===== src/rtl/redmule_tcdm_scheduler.sv =====
`default_nettype none
// ============================================================================
//  Module   : redmule_tcdm_scheduler
//  Purpose  : Shares the single TCDM port of the RedMulE streamer between the
//             X, W and Y load channels and the Z store channel. The winner is
//             chosen with starvation protection, then Z urgency, then round
//             robin. A selection that is not granted at once stays locked
//             until the TCDM grants it (HCI-compliant: the request is never
//             withdrawn or re-targeted under the requester's feet). Read
//             grants are logged in an in-order FIFO so that each response is
//             routed back to the channel that issued it.
//  Revision : 1.0 - initial release
// ----------------------------------------------------------------------------
//  Ports
//    clk_i           clock
//    rst_ni          asynchronous active-low reset
//    clear_i         synchronous soft clear (same effect as reset)
//    enable_i        arbitration enable (no new selection when low)
//    req_i[NCH]      per-channel request
//    wen_i[NCH]      per-channel write enable (1 = read, HCI polarity)
//    z_urgent_i      Z sink buffer almost full
//    gnt_o[NCH]      per-channel grant (one-hot or zero)
//    tcdm_req_o      request to TCDM
//    tcdm_gnt_i      TCDM grant
//    sel_o[CW]       channel currently driving the TCDM mux
//    tcdm_r_valid_i  TCDM read response valid (in order)
//    r_valid_o[NCH]  routed response valid (one-hot or zero)
//    r_sel_o[CW]     channel owning the current response
//    busy_o          selection locked or reads outstanding
//    err_o           sticky: response received with no read outstanding
//    perf_o          (REDMULE_SCHED_PERF_EN only) NCH grant counters followed
//                    by one stall counter, 32 bits each, saturating
//  Build option
//    REDMULE_SCHED_PERF_EN : adds perf_o and its counters
// ============================================================================
module redmule_tcdm_scheduler #(
  parameter int NCH         = 4,
  parameter int OUTSTANDING = 4,
  parameter int MAX_WAIT    = 16,
  parameter int CW          = $clog2(NCH)
) (
  input  logic           clk_i,
  input  logic           rst_ni,
  input  logic           clear_i,
  input  logic           enable_i,
  input  logic [NCH-1:0] req_i,
  input  logic [NCH-1:0] wen_i,
  input  logic           z_urgent_i,
  output logic [NCH-1:0] gnt_o,
  output logic           tcdm_req_o,
  input  logic           tcdm_gnt_i,
  output logic [CW-1:0]  sel_o,
  input  logic           tcdm_r_valid_i,
  output logic [NCH-1:0] r_valid_o,
  output logic [CW-1:0]  r_sel_o,
  output logic           busy_o,
  output logic           err_o
`ifdef REDMULE_SCHED_PERF_EN
  ,
  output logic [(NCH+1)*32-1:0] perf_o
`endif
);

  localparam int PW   = $clog2(OUTSTANDING);
  localparam int CNTW = PW + 1;
  localparam int WW   = $clog2(MAX_WAIT + 1);

  typedef enum logic [0:0] {
    IDLE   = 1'b0,
    LOCKED = 1'b1
  } state_t;

  state_t          state_q, state_d;
  logic [CW-1:0]   lock_sel_q;
  logic [CW-1:0]   rr_ptr_q;
  logic [WW-1:0]   wait_q [NCH];

  logic [CW-1:0]   fifo_q [OUTSTANDING];
  logic [PW-1:0]   wr_ptr_q, rd_ptr_q;
  logic [CNTW-1:0] count_q;
  logic            err_q;

  logic [NCH-1:0]  eligible;
  logic            any_eligible;
  logic            fifo_has_room;
  logic            starved_found;
  logic [CW-1:0]   starved_idx;
  logic            rr_found;
  logic [CW-1:0]   rr_idx;
  logic [CW:0]     rr_cand;
  logic [CW-1:0]   winner;

  logic [CW-1:0]   sel;
  logic            tcdm_req;
  logic            granted;
  logic            push;
  logic            pop_ok;
  logic [CW-1:0]   head;

  // --------------------------------------------------------------------------
  // Eligibility: reads need a free slot in the response FIFO, writes never do.
  // --------------------------------------------------------------------------
  assign fifo_has_room = (count_q < CNTW'(OUTSTANDING));

  always_comb begin
    eligible = '0;
    for (int i = 0; i < NCH; i++) begin
      eligible[i] = req_i[i] & (~wen_i[i] | fifo_has_room);
    end
  end

  assign any_eligible = |eligible;

  // --------------------------------------------------------------------------
  // Winner selection: starved (lowest index) > urgent Z > round robin.
  // Both searches walk downward so the last hit is the preferred one.
  // --------------------------------------------------------------------------
  always_comb begin
    starved_found = 1'b0;
    starved_idx   = '0;
    for (int i = NCH - 1; i >= 0; i--) begin
      if (eligible[i] && (wait_q[i] == WW'(MAX_WAIT))) begin
        starved_found = 1'b1;
        starved_idx   = CW'(i);
      end
    end

    rr_found = 1'b0;
    rr_idx   = '0;
    rr_cand  = '0;
    for (int k = NCH - 1; k >= 0; k--) begin
      // Modular add done one bit wider so non power-of-two NCH wraps too.
      rr_cand = {1'b0, rr_ptr_q} + (CW+1)'(k);
      if (rr_cand >= (CW+1)'(NCH)) begin
        rr_cand = rr_cand - (CW+1)'(NCH);
      end
      if (eligible[rr_cand[CW-1:0]]) begin
        rr_found = 1'b1;
        rr_idx   = rr_cand[CW-1:0];
      end
    end

    if (starved_found) begin
      winner = starved_idx;
    end else if (z_urgent_i && eligible[NCH-1]) begin
      winner = CW'(NCH - 1);
    end else if (rr_found) begin
      winner = rr_idx;
    end else begin
      winner = '0;
    end
  end

  // --------------------------------------------------------------------------
  // Lock FSM. IDLE selects and requests in the same cycle; an ungranted
  // selection is frozen in LOCKED until granted or the requester gives up.
  // --------------------------------------------------------------------------
  always_ff @(posedge clk_i or negedge rst_ni) begin
    if (!rst_ni) begin
      state_q    <= IDLE;
      lock_sel_q <= '0;
    end else if (clear_i) begin
      state_q    <= IDLE;
      lock_sel_q <= '0;
    end else begin
      state_q <= state_d;
      if (state_q == IDLE) begin
        lock_sel_q <= winner;
      end
    end
  end

  always_comb begin
    state_d  = state_q;
    sel      = '0;
    tcdm_req = 1'b0;
    case (state_q)
      IDLE: begin
        if (enable_i && any_eligible && !clear_i) begin
          sel      = winner;
          tcdm_req = 1'b1;
          if (!tcdm_gnt_i) begin
            state_d = LOCKED;
          end
        end
      end
      LOCKED: begin
        sel      = lock_sel_q;
        tcdm_req = req_i[lock_sel_q] & ~clear_i;
        if (tcdm_gnt_i || !req_i[lock_sel_q]) begin
          state_d = IDLE;
        end
      end
      default: state_d = IDLE;
    endcase
  end

  assign granted    = tcdm_req & tcdm_gnt_i;
  assign tcdm_req_o = tcdm_req;
  assign sel_o      = sel;

  always_comb begin
    gnt_o = '0;
    for (int i = 0; i < NCH; i++) begin
      gnt_o[i] = granted && (sel == CW'(i));
    end
  end

  // Round-robin pointer moves past the channel just served.
  always_ff @(posedge clk_i or negedge rst_ni) begin
    if (!rst_ni) begin
      rr_ptr_q <= '0;
    end else if (clear_i) begin
      rr_ptr_q <= '0;
    end else if (granted) begin
      rr_ptr_q <= (sel == CW'(NCH - 1)) ? '0 : sel + 1'b1;
    end
  end

  // --------------------------------------------------------------------------
  // Per-channel wait counters (saturating) for starvation detection.
  // --------------------------------------------------------------------------
  for (genvar g = 0; g < NCH; g++) begin : g_wait
    always_ff @(posedge clk_i or negedge rst_ni) begin
      if (!rst_ni) begin
        wait_q[g] <= '0;
      end else if (clear_i) begin
        wait_q[g] <= '0;
      end else if (!req_i[g] || gnt_o[g]) begin
        wait_q[g] <= '0;
      end else if (wait_q[g] != WW'(MAX_WAIT)) begin
        wait_q[g] <= wait_q[g] + 1'b1;
      end
    end
  end

  // --------------------------------------------------------------------------
  // In-order outstanding-read tracker. A response arriving with nothing
  // outstanding is not routed anywhere and raises the sticky error flag.
  // --------------------------------------------------------------------------
  assign push   = granted & wen_i[sel];
  assign pop_ok = tcdm_r_valid_i & (count_q != '0);
  assign head   = fifo_q[rd_ptr_q];

  always_ff @(posedge clk_i) begin
    if (push) begin
      fifo_q[wr_ptr_q] <= sel;
    end
  end

  always_ff @(posedge clk_i or negedge rst_ni) begin
    if (!rst_ni) begin
      wr_ptr_q <= '0;
      rd_ptr_q <= '0;
      count_q  <= '0;
      err_q    <= 1'b0;
    end else if (clear_i) begin
      wr_ptr_q <= '0;
      rd_ptr_q <= '0;
      count_q  <= '0;
      err_q    <= 1'b0;
    end else begin
      if (push) begin
        wr_ptr_q <= wr_ptr_q + 1'b1;
      end
      if (pop_ok) begin
        rd_ptr_q <= rd_ptr_q + 1'b1;
      end
      if (push && !pop_ok) begin
        count_q <= count_q + 1'b1;
      end else if (!push && pop_ok) begin
        count_q <= count_q - 1'b1;
      end
      if (tcdm_r_valid_i && (count_q == '0)) begin
        err_q <= 1'b1;
      end
    end
  end

  always_comb begin
    r_valid_o = '0;
    for (int i = 0; i < NCH; i++) begin
      r_valid_o[i] = pop_ok && (head == CW'(i));
    end
  end

  assign r_sel_o = pop_ok ? head : '0;
  assign busy_o  = (state_q == LOCKED) | (count_q != '0);
  assign err_o   = err_q;

`ifdef REDMULE_SCHED_PERF_EN
  // --------------------------------------------------------------------------
  // Saturating performance counters: grants per channel, plus stall cycles
  // (request presented but not granted).
  // --------------------------------------------------------------------------
  logic [31:0] grant_cnt_q [NCH];
  logic [31:0] stall_cnt_q;

  for (genvar g = 0; g < NCH; g++) begin : g_perf
    always_ff @(posedge clk_i or negedge rst_ni) begin
      if (!rst_ni) begin
        grant_cnt_q[g] <= '0;
      end else if (clear_i) begin
        grant_cnt_q[g] <= '0;
      end else if (gnt_o[g] && !(&grant_cnt_q[g])) begin
        grant_cnt_q[g] <= grant_cnt_q[g] + 1'b1;
      end
    end
    assign perf_o[g*32 +: 32] = grant_cnt_q[g];
  end

  always_ff @(posedge clk_i or negedge rst_ni) begin
    if (!rst_ni) begin
      stall_cnt_q <= '0;
    end else if (clear_i) begin
      stall_cnt_q <= '0;
    end else if (tcdm_req && !tcdm_gnt_i && !(&stall_cnt_q)) begin
      stall_cnt_q <= stall_cnt_q + 1'b1;
    end
  end

  assign perf_o[NCH*32 +: 32] = stall_cnt_q;
`endif

endmodule
`default_nettype wire


===== config.mk =====
export PLATFORM = asap7
export DESIGN_NAME = redmule_tcdm_scheduler
export DESIGN_NICKNAME = d
export VERILOG_FILES = /design/src/rtl/redmule_tcdm_scheduler.sv
export SDC_FILE = /design/constraint.sdc
export NUM_CORES = 1
export LEC_CHECK = 0
export BUFFER_PORTS_ARGS = -buffer_cell BUFx3_ASAP7_75t_R
export CAP_MARGIN = 5
export CORE_MARGIN = 1.2
export CORE_UTILIZATION = 60
export CORNER = TC
export CTS_BUF_LIST = BUFx16f_ASAP7_75t_R
export CTS_CLUSTER_DIAMETER = 50
export DETAILED_ROUTE_END_ITERATION = 8
export GPL_TIMING_DRIVEN = 0
export MAX_ROUTING_LAYER = M5
export PLACE_DENSITY = 0.82
export SLEW_MARGIN = 25
export SYNTH_ARGS = -nofsm -noshare
export SYNTH_HDL_FRONTEND = slang
export SYNTH_SLANG_ARGS = --single-unit

===== constraint.sdc =====
# times in ps, capacitances in fF
create_clock -name clk_i -period 517 [get_ports clk_i]
set_clock_uncertainty 10 [all_clocks]
set_input_delay 25.85 -clock clk_i [delete_from_list [all_inputs] [get_ports clk_i]]
set_output_delay 25.85 -clock clk_i [all_outputs]
set_load 1 [all_outputs]

==> run_results.csv, run 1 <==
group,metric,value,unit
cells_and_area,multi_input_area,22.0,um2
power_and_ir_drop,clkPwrFrac,37.3,%
run,max-cap-violations,0,
cells_and_area,final_nets,379,
clocking,clock-sinks,41,
worst_setup_path,required,536,ps
clocking,ctsRootBufferMaster,"BUFx16f",
worst_setup_path,reg2reg_to,"fifo_q[3][0]",
sta,finalCriticalPeriod,431,ps
worst_setup_path,rr_worst_depth,11,
sta,rsz0062_at_grt,"false",
yosys,synth.distinct_cells,37,
global_routing,grt_first_pass_wirelength,1220,um
die,core_area,63.0,um2
placed_design,place_congestion,0.636,
die,io_pins,30,
yosys,ys_warn_count,1,
die,initial_core_util,62.4,%
power_and_ir_drop,irDropWorstVdd,1920,uV
cells_and_area,fill_cells,374,
run_status,outcome,"complete, no violations",
route,postRouteAntennaNets,0,
global_routing,grt_max_degree,34,
route,wl_m3,352,um
yosys,async_flop_share,80.5,%
route,first_iter_violations,77,
sta,finalCritPeriodShare,83.3,%
yosys,synth_area,39.3,um2
route,viasPerCell,6.84,
power_and_ir_drop,switching_share,32.4,%
route,num_vias,2893,
cells_and_area,regArea,14.8,um2
cells_and_area,diodes,0,
power_and_ir_drop,pwr-share-comb,31.1,%
worst_hold_path,hold_path.class,"input pin to register",
sta,drv_slew,0,
cells_and_area,mostFrequentLayoutCells,"INVx1 (34), DFFASRHQNx1 (33), TIEHIx1 (33)",
sta,timing.slew.headroom,68.3,%
power_and_ir_drop,cell_internal_pwr,194,uW
power_and_ir_drop,power_leakage,38.1,nW
route,post-route-drc-count,0,
yosys,syn_inst,296,
die,dieArea,110,um2
worst_setup_path,crit_start,"count_q[2]",
clocking,cts_tree,"done",
yosys,ys.flop_type,"DFFASRHQNx1",
clocking,clockBufferDepth,2,
die,die_x,10.5,um
cells_and_area,layout_commonest_cell,"INVx1",
yosys,seq_area_frac_synth,37.7,%
die,row_count,29,
worst_setup_path,reg2reg_slack,86,ps
cells_and_area,drive_above_1_share,34.5,%
sta,hold_viol,0,
worst_setup_path,critPathKind,"register to register",
clocking,clk_pin_slew_worst_paths,11,ps
worst_setup_path,crit_path_end_kind,"register",
placed_design,post_dp_cell_area,44.8,um2
worst_setup_path,critPathLaunchType,"register",
route,route.m4.wl,68,um
global_routing,grt_pass1_vias,2638,
sta,setup_viol,0,
worst_setup_path,cp_max_fo,10,
sta,tns,0,ps
yosys,avgSynthCellArea,0.133,um2
global_routing,grtUsageTotal,10.9,%
sta,tightest_slew,101,ps
cells_and_area,area_delta_synth_final,18.8,%
route,avgRoutedWirePerCell,1.75,um
route,dr.pass1.iters,3,
die,die_h,10.5,um
placed_design,hpwlAfterDp,562,um
clocking,cts_buffers,5,
global_routing,grt_overflow,0,
yosys,ys_seq_elements,41,
power_and_ir_drop,p_sw,92.9,uW
power_and_ir_drop,power-per-cell-area,6140,nW/um2
cells_and_area,final_area,46.7,um2
route,wl,742,um
route,wl_m2,304,um
sta,whs,1.72,ps
clocking,clkLatencyLatePin,41,ps
placed_design,port_buffers,27,
sta,clock.fmax,2320,MHz
worst_setup_path,arrival,449,ps
worst_setup_path,r2r_start,"count_q[2]",
power_and_ir_drop,power_frac_seq,31.7,%
worst_setup_path,endpoint,"fifo_q[3][0]",
clocking,htreeDepth,2,
## synth_stat cells, types with 10 or more instances
| cell type | n | area share [%] |
|---|---|---|
| AND3x1 | 21 | 4.7 |
| OR2x2 | 10 | 2.2 |
| AND2x2 | 28 | 6.2 |
| OA21x2 | 11 | 2.9 |
| INVx1 | 33 | 3.7 |
| AO21x1 | 13 | 2.9 |
| NOR2x1 | 16 | 3.6 |
| DFFASRHQNx1 | 33 | 32 |
| OR3x1 | 13 | 2.9 |
| NAND2x1 | 17 | 3.8 |
| OA211x2 | 11 | 3.3 |
| AOI21x1 | 13 | 3.9 |
## power by group through the flow
| stage | registers (mW) | clock network [mW] | logic [mW] |
|---|---|---|---|
| 4_1_cts | 0.0908 | 0.107 | 0.0888 |
| 6_report | 0.0908 | 0.107 | 0.0891 |
| 3_3_place_gp | 0.0918 | 0 | 0.0873 |
| 5_1_grt | 0.0914 | 0.110 | 0.0932 |
| 3_5_place_dp | 0.0919 | 0 | 0.0882 |
| 2_1_floorplan | 0.0903 | 0 | 0.0703 |
## metal layers
metal	share of wire (%)	vias up	global-route usage [%]
M7	0	-	-
M6	0	0	-
M5	2.2	0	2.05
M4	9.2	22	2.01
M3	47	165	16.4
M2	41	1584	20.4
M1	-	1122	-
## what timing repair did
action,in CTS,in global routing
setup buffers,0,0
gates resized for setup,0,0
hold buffers,2,0
endpoints found under the hold margin,34,0
## layout make-up
type / count / share of cell area (%)
Tie cell: 33 / 3.09
Tap cell: 58 / 3.62
Clock buffer: 5 / 3.43
Timing Repair Buffer: 29 / 5.37
Buffer: 9 / 1.72
Multi-Input combinational cell: 210 / 47.2
Clock inverter: 3 / 0.406
Inverter: 35 / 3.43
Sequential cell: 41 / 31.8
## flip-flops by register name (all words and copies together), names as in the netlist, 2 cells and up
signal,count
rr_ptr_q,2
count_q,3
lock_sel_q,2
wr_ptr_q,2
wait_q,20
rd_ptr_q,2
fifo_q,8
## critical path, cell delays in order (launching register included)
cell and delay (ps):
DFFASRHQNx1 58, BUFx6f 27, INVx5 13, AOI21x1 23, OR4x1 54, NAND2x1 26, AO211x2 31, AND3x1 47
AO22x2 44, BUFx6f 26, AND3x1 29, OA21x2 23
## through the flow
step | setup slack (ps) | power, mW | cells | utilization, %
after detailed placement | 89.0 | 0.180 | 413 | 71.1
final | 86.1 | 0.287 | 423 | 74.2
after CTS | 90.7 | 0.287 | 423 | 74.2
after floorplan | 121 | 0.161 | 328 | -
after global placement | 88.4 | 0.179 | 413 | 71.1
after global routing | 75.5 | 0.295 | 423 | 74.2
## kinds of logic after synthesis
family	synth area share, %
other	0.111
xor gates and xnor gates	5.30
DFF	37.7
AOI/OAI and AO/OA	21.5
buffers and inverters	6.12
and+or+nand+nor	29.2
## worst min-delay path by stage
stage,startpoint,end,cells past startpoint
floorplan,rst_ni,count_q[0],0
global placement,tcdm_gnt_i,state_q,2
detailed placement,tcdm_gnt_i,state_q,2
CTS,tcdm_gnt_i,state_q,3
global route,tcdm_gnt_i,state_q,3
finish,tcdm_gnt_i,state_q,3
No activity file was read; power rests on OpenSTA's default activity.
==> inputs of run 2 (changes only) <==
Clock period 517 ps to 443 ps, I/O delays scaled along.
==> run 2 against run 1 <==
Net effect:
- the run now ends with hold timing unresolved
- die area is the same
- worst hold slack lost 2.4 ps
- non-clock buffer count grew 2
- cell count grew 0.47%
- critical endpoint unchanged
- largest cell class unchanged
==> run_results.csv, run 2 (synthesis results as in run 1) <==
group,metric,value,unit
run_status,outcome,"finished, violations left",
run_status,violations,"hold timing",
clocking,clockBufferDepth,2,
placed_design,place_congestion,0.636,
global_routing,grt_max_degree,34,
route,num_vias,2870,
die,io_pins,30,
clocking,clock-sinks,41,
die,core_area,63.0,um2
die,initial_core_util,62.4,%
sta,drv_slew,0,
clocking,cts_buffers,5,
cells_and_area,top_register,"wait_q",
power_and_ir_drop,switching_share,32.3,%
power_and_ir_drop,power_leakage,38.2,nW
worst_setup_path,critPathKind,"register to register",
clocking,clk_pin_slew_worst_paths,11,ps
route,wl_m3,350,um
global_routing,grtUsageTotal,11.0,%
placed_design,port_buffers,27,
route,wl_m2,295,um
route,first_iter_violations,73,
sta,tightest_slew,99.9,ps
power_and_ir_drop,clkPwrFrac,37.2,%
cells_and_area,area_delta_synth_final,19.2,%
power_and_ir_drop,irDropWorstVdd,2250,uV
worst_setup_path,crit_path_end_kind,"register",
cells_and_area,mostFrequentLayoutCells,"INVx1 (34), DFFASRHQNx1 (33), TIEHIx1 (33)",
route,dr.pass1.iters,4,
global_routing,grt_pass1_vias,2645,
power_and_ir_drop,p_sw,108,uW
sta,whs,-0.635,ps
route,wl,741,um
power_and_ir_drop,power-per-cell-area,7140,nW/um2
cells_and_area,layout_commonest_cell,"INVx1",
sta,hold_viol,3,
clocking,clkLatencyLatePin,40,ps
die,die_h,10.5,um
clocking,postCtsSetupBuffers,0,
clocking,ctsRootBufferMaster,"BUFx16f",
worst_setup_path,cp_max_fo,10,
cells_and_area,drive_above_1_share,34.9,%
cells_and_area,largest_reg_flops,20,
worst_setup_path,arrival,450,ps
clocking,cts-hold-fix-buffers,4,
route,avgRoutedWirePerCell,1.74,um
cells_and_area,reg_top3,"wait_q (20), fifo_q (8), count_q (3)",
global_routing,grt_first_pass_wirelength,1220,um
die,die_x,10.5,um
cells_and_area,final_nets,381,
sta,timing.slew.headroom,68.8,%
power_and_ir_drop,cell_internal_pwr,226,uW
worst_setup_path,reg2reg_slack,12,ps
sta,tns,0,ps
route,postRouteAntennaNets,0,
worst_setup_path,critPathLaunchType,"register",
placed_design,post-place-cells,413,
global_routing,grt_overflow,0,
power_and_ir_drop,power_frac_seq,31.7,%
placed_design,hpwlAfterDp,562,um
worst_hold_path,hold_path.class,"input pin to async pin",
route,post-route-drc-count,0,
sta,finalCritPeriodShare,97.3,%
worst_setup_path,required,462,ps
die,dieArea,110,um2
cells_and_area,instances_no_fill,425,
clocking,htreeDepth,2,
die,row_count,29,
route,route.m4.wl,77,um
sta,finalCriticalPeriod,431,ps
sta,rsz0062_at_grt,"false",
clocking,cts_tree,"done",
route,viasPerCell,6.75,
sta,clock.fmax,2320,MHz
run,max-cap-violations,0,
route,highest_layer,"M5",
clocking,cts-resized-gates,0,
sta,setup_viol,0,
cells_and_area,diodes,0,
power_and_ir_drop,pwr-share-comb,31.1,%
## run 2: cell types whose count changed in the layout (fill, tap and decap cells not counted), sizes merged
cell  previous run  this run
BUF             43        45
## run 2: path summary, 6_finish.rpt
kind,start,end,cells after the start
worst min register to register,fifo_q[0][0],fifo_q[0][0],1
worst max register to register,count_q[2],fifo_q[3][0],11
worst min-delay path,rst_ni,count_q[1],2
max in group asynchronous,rst_ni,wait_q[3],2
min in group clk_i,tcdm_gnt_i,state_q,4
worst max-delay path,count_q[2],fifo_q[3][0],11
## run 2: per-layer routing
layer	GRT usage (%)	up-vias
M1	-	1126
M2	20.4	1547
M3	16.6	175
M4	2.08	22
M5	2.05	0
M6	-	0
M7	-	-
## run 2: area by class of cell
cell class | count | area [um2]
clock inverters | 3 | 0.190
inverters | 35 | 1.60
tie cells | 33 | 1.44
fillers | 374 | 16.1
plain buffers | 9 | 0.802
repair buffers | 31 | 2.65
multi-input cells | 210 | 22.0
flip-flops and latches | 41 | 14.8
clock buffers | 5 | 1.60
well taps | 58 | 1.69
## run 2: power groups by stage
stage	logic (mW)	registers, mW	clock network, mW
2_1_floorplan	0.0820	0.105	0
3_3_place_gp	0.102	0.107	0
3_5_place_dp	0.103	0.107	0
4_1_cts	0.104	0.106	0.125
5_1_grt	0.109	0.107	0.129
6_report	0.104	0.106	0.125
## run 2: worst max-delay path, stage by stage, from the launching register on
cell and delay [ps]:
DFFASRHQNx1 58, BUFx6f 26, INVx5 14, AOI21x1 24, OR4x1 54, NAND2x1 26, AO211x2 31, AND3x1 48
AO22x2 44, BUFx6f 25, AND3x1 29, OA21x2 23
## run 2: per-stage QoR
| stage | worst slack (ps) | instance area (um2) | hold WS [ps] | total power, mW | utilization [%] |
|---|---|---|---|---|---|
| 3_5_place_dp | 15.0 | 44.8 | 26.1 | 0.210 | 71.1 |
| 6_report | 12.0 | 46.9 | -0.635 | 0.335 | 74.4 |
| 5_1_grt | 1.49 | 46.9 | 3.34 | 0.345 | 74.4 |
| 4_1_cts | 16.7 | 46.9 | 0.566 | 0.335 | 74.4 |
| 2_1_floorplan | 47.5 | 40.7 | -9.01 | 0.187 | - |
| 3_3_place_gp | 14.4 | 44.8 | 25.8 | 0.209 | 71.1 |
==> inputs of run 3 (changes only) <==
Settings changed: CORE_ASPECT_RATIO set to 1.5.
==> run 3 against run 2 <==
Net effect:
- the flow still finishes with violations (hold timing)
- critical path type unchanged
- cell count rose by 3.3%
- critical endpoint unchanged
- sequential power barely moved
- routed wire length rose by 2.3%
- global-route usage rose by 0.53 points
- largest power group unchanged
==> run_results.csv, run 3 (synthesis results as in run 1) <==
group,metric,value,unit
sta,rsz0062_at_grt,"false",
die,io_pins,30,
run_status,outcome,"finished, violations left",
sta,drv_slew,0,
clocking,cts-resized-gates,0,
route,postRouteAntennaNets,0,
worst_setup_path,cp_max_fo,10,
clocking,cts_buffers,5,
power_and_ir_drop,p_sw,112,uW
die,row_count,36,
cells_and_area,multi_input_area,22.0,um2
sta,tns,0,ps
cells_and_area,final_area,47.4,um2
route,num_vias,2838,
route,avgRoutedWirePerCell,1.73,um
die,die_h,12.3,um
global_routing,grtUsageTotal,11.5,%
sta,timing.slew.headroom,68.6,%
power_and_ir_drop,power-per-cell-area,7190,nW/um2
worst_setup_path,rr_worst_depth,10,
clocking,clock-sinks,41,
sta,clock.fmax,2340,MHz
sta,finalCriticalPeriod,427,ps
clocking,ctsRootBufferMaster,"BUFx16f",
sta,hold_viol,1,
route,dr.pass1.iters,3,
worst_hold_path,hold_path.class,"input pin to async pin",
run,max-cap-violations,0,
clocking,htreeDepth,2,
power_and_ir_drop,power_frac_seq,31.0,%
placed_design,post_dp_cell_area,45.2,um2
worst_setup_path,reg2reg_slack,16,ps
placed_design,hpwlAfterDp,591,um
cells_and_area,mostFrequentLayoutCells,"INVx1 (33), DFFASRHQNx1 (33), TIEHIx1 (33)",
die,core_area,63.5,um2
cells_and_area,final_util,74.6,%
cells_and_area,largest_reg_flops,20,
cells_and_area,top_register,"wait_q",
placed_design,port_buffers,27,
cells_and_area,final_nets,381,
sta,whs,-0.591,ps
die,die_x,9.01,um
cells_and_area,diodes,0,
clocking,clockBufferDepth,2,
route,wl,758,um
power_and_ir_drop,clkPwrFrac,38.0,%
sta,finalCritPeriodShare,96.5,%
die,dieArea,111,um2
worst_setup_path,crit_path_end_kind,"register",
cells_and_area,fill_cells,363,
cells_and_area,reg_top3,"wait_q (20), fifo_q (8), count_q (3)",
worst_setup_path,reg2reg_to,"fifo_q[3][0]",
global_routing,grt_first_pass_wirelength,1270,um
power_and_ir_drop,power_leakage,38.4,nW
cells_and_area,regArea,14.8,um2
global_routing,grt_overflow,0,
worst_setup_path,r2r_start,"rr_ptr_q[1]",
power_and_ir_drop,cell_internal_pwr,228,uW
die,initial_core_util,61.9,%
power_and_ir_drop,switching_share,33.1,%
worst_setup_path,arrival,446,ps
clocking,clk_pin_slew_worst_paths,11,ps
cells_and_area,drive_above_1_share,35.1,%
clocking,cts_tree,"done",
worst_setup_path,critPathLaunchType,"register",
global_routing,grt_pass1_vias,2777,
sta,setup_viol,0,
power_and_ir_drop,pwr-share-comb,31.0,%
route,first_iter_violations,47,
power_and_ir_drop,irDropWorstVdd,2290,uV
cells_and_area,area_delta_synth_final,20.4,%
worst_setup_path,required,461,ps
worst_setup_path,critPathKind,"register to register",
clocking,clkLatencyLatePin,41,ps
route,viasPerCell,6.46,
route,post-route-drc-count,0,
placed_design,place_congestion,0.589,
sta,tightest_slew,100,ps
global_routing,grt_max_degree,34,
run_status,violations,"hold timing",
## run 3: power by group through the flow
| stage | Combinational (mW) | Sequential, mW | Clock, mW |
|---|---|---|---|
| after floorplan | 0.0820 | 0.105 | 0 |
| after global placement | 0.103 | 0.107 | 0 |
| after detailed placement | 0.104 | 0.107 | 0 |
| after CTS | 0.106 | 0.105 | 0.130 |
| after global routing | 0.111 | 0.106 | 0.134 |
| final | 0.106 | 0.105 | 0.129 |
## run 3: area by class of cell
cell class / instances / share of cell area (%)
buffer: 9 / 1.69
clock buffer: 5 / 3.39
clock inverter: 3 / 0.554
inverter: 35 / 3.39
multi-input combinational: 210 / 46.6
sequential: 41 / 31.3
tap: 72 / 4.43
tie: 33 / 3.05
timing repair buffer: 31 / 5.60
## run 3: through the flow
| stage | total power [mW] | std cells | setup slack [ps] |
|---|---|---|---|
| finish | 0.340 | 439 | 15.7 |
| global route | 0.351 | 439 | 10.7 |
| CTS | 0.341 | 439 | 20.9 |
| detailed placement | 0.211 | 427 | 20.5 |
| global placement | 0.210 | 427 | 19.6 |
| floorplan | 0.187 | 328 | 47.5 |
## run 3: critical path, stage by stage, from the launching register on
cell and delay [ps]:
DFFASRHQNx1 72, INVx1 28, OA211x2 46, OA21x2 25, OA33x2 41, AO211x2 29, AOI211x1 39, AO22x2 44
BUFx6f 25, AND3x1 29, OA21x2 23
## run 3: timing repair
action | 4_1_cts | 5_1_grt
endpoints found under the hold margin | 35 | 0
setup buffers | 0 | 0
hold buffers | 4 | 0
## run 3: how the worst max path moves through the flow
| stage | cells after the start | from | end |
|---|---|---|---|
| 6_report | 10 | rr_ptr_q[1] | fifo_q[3][0] |
| 3_5_place_dp | 10 | rr_ptr_q[1] | fifo_q[3][0] |
| 4_1_cts | 10 | rr_ptr_q[1] | fifo_q[3][0] |
| 3_3_place_gp | 10 | rr_ptr_q[1] | fifo_q[3][1] |
| 5_1_grt | 10 | rr_ptr_q[1] | fifo_q[3][0] |
| 2_1_floorplan | 11 | count_q[2] | wr_ptr_q[1] |
## run 3: layer usage
layer | up-vias | routed length, um | GRT usage [%]
M4 | 24 | 43 | 1.78
M1 | 1126 | - | -
M5 | 0 | 25 | 2.46
M3 | 101 | 439 | 21.1
M2 | 1587 | 249 | 16.9
M7 | - | 0 | -
M6 | 0 | 0 | -
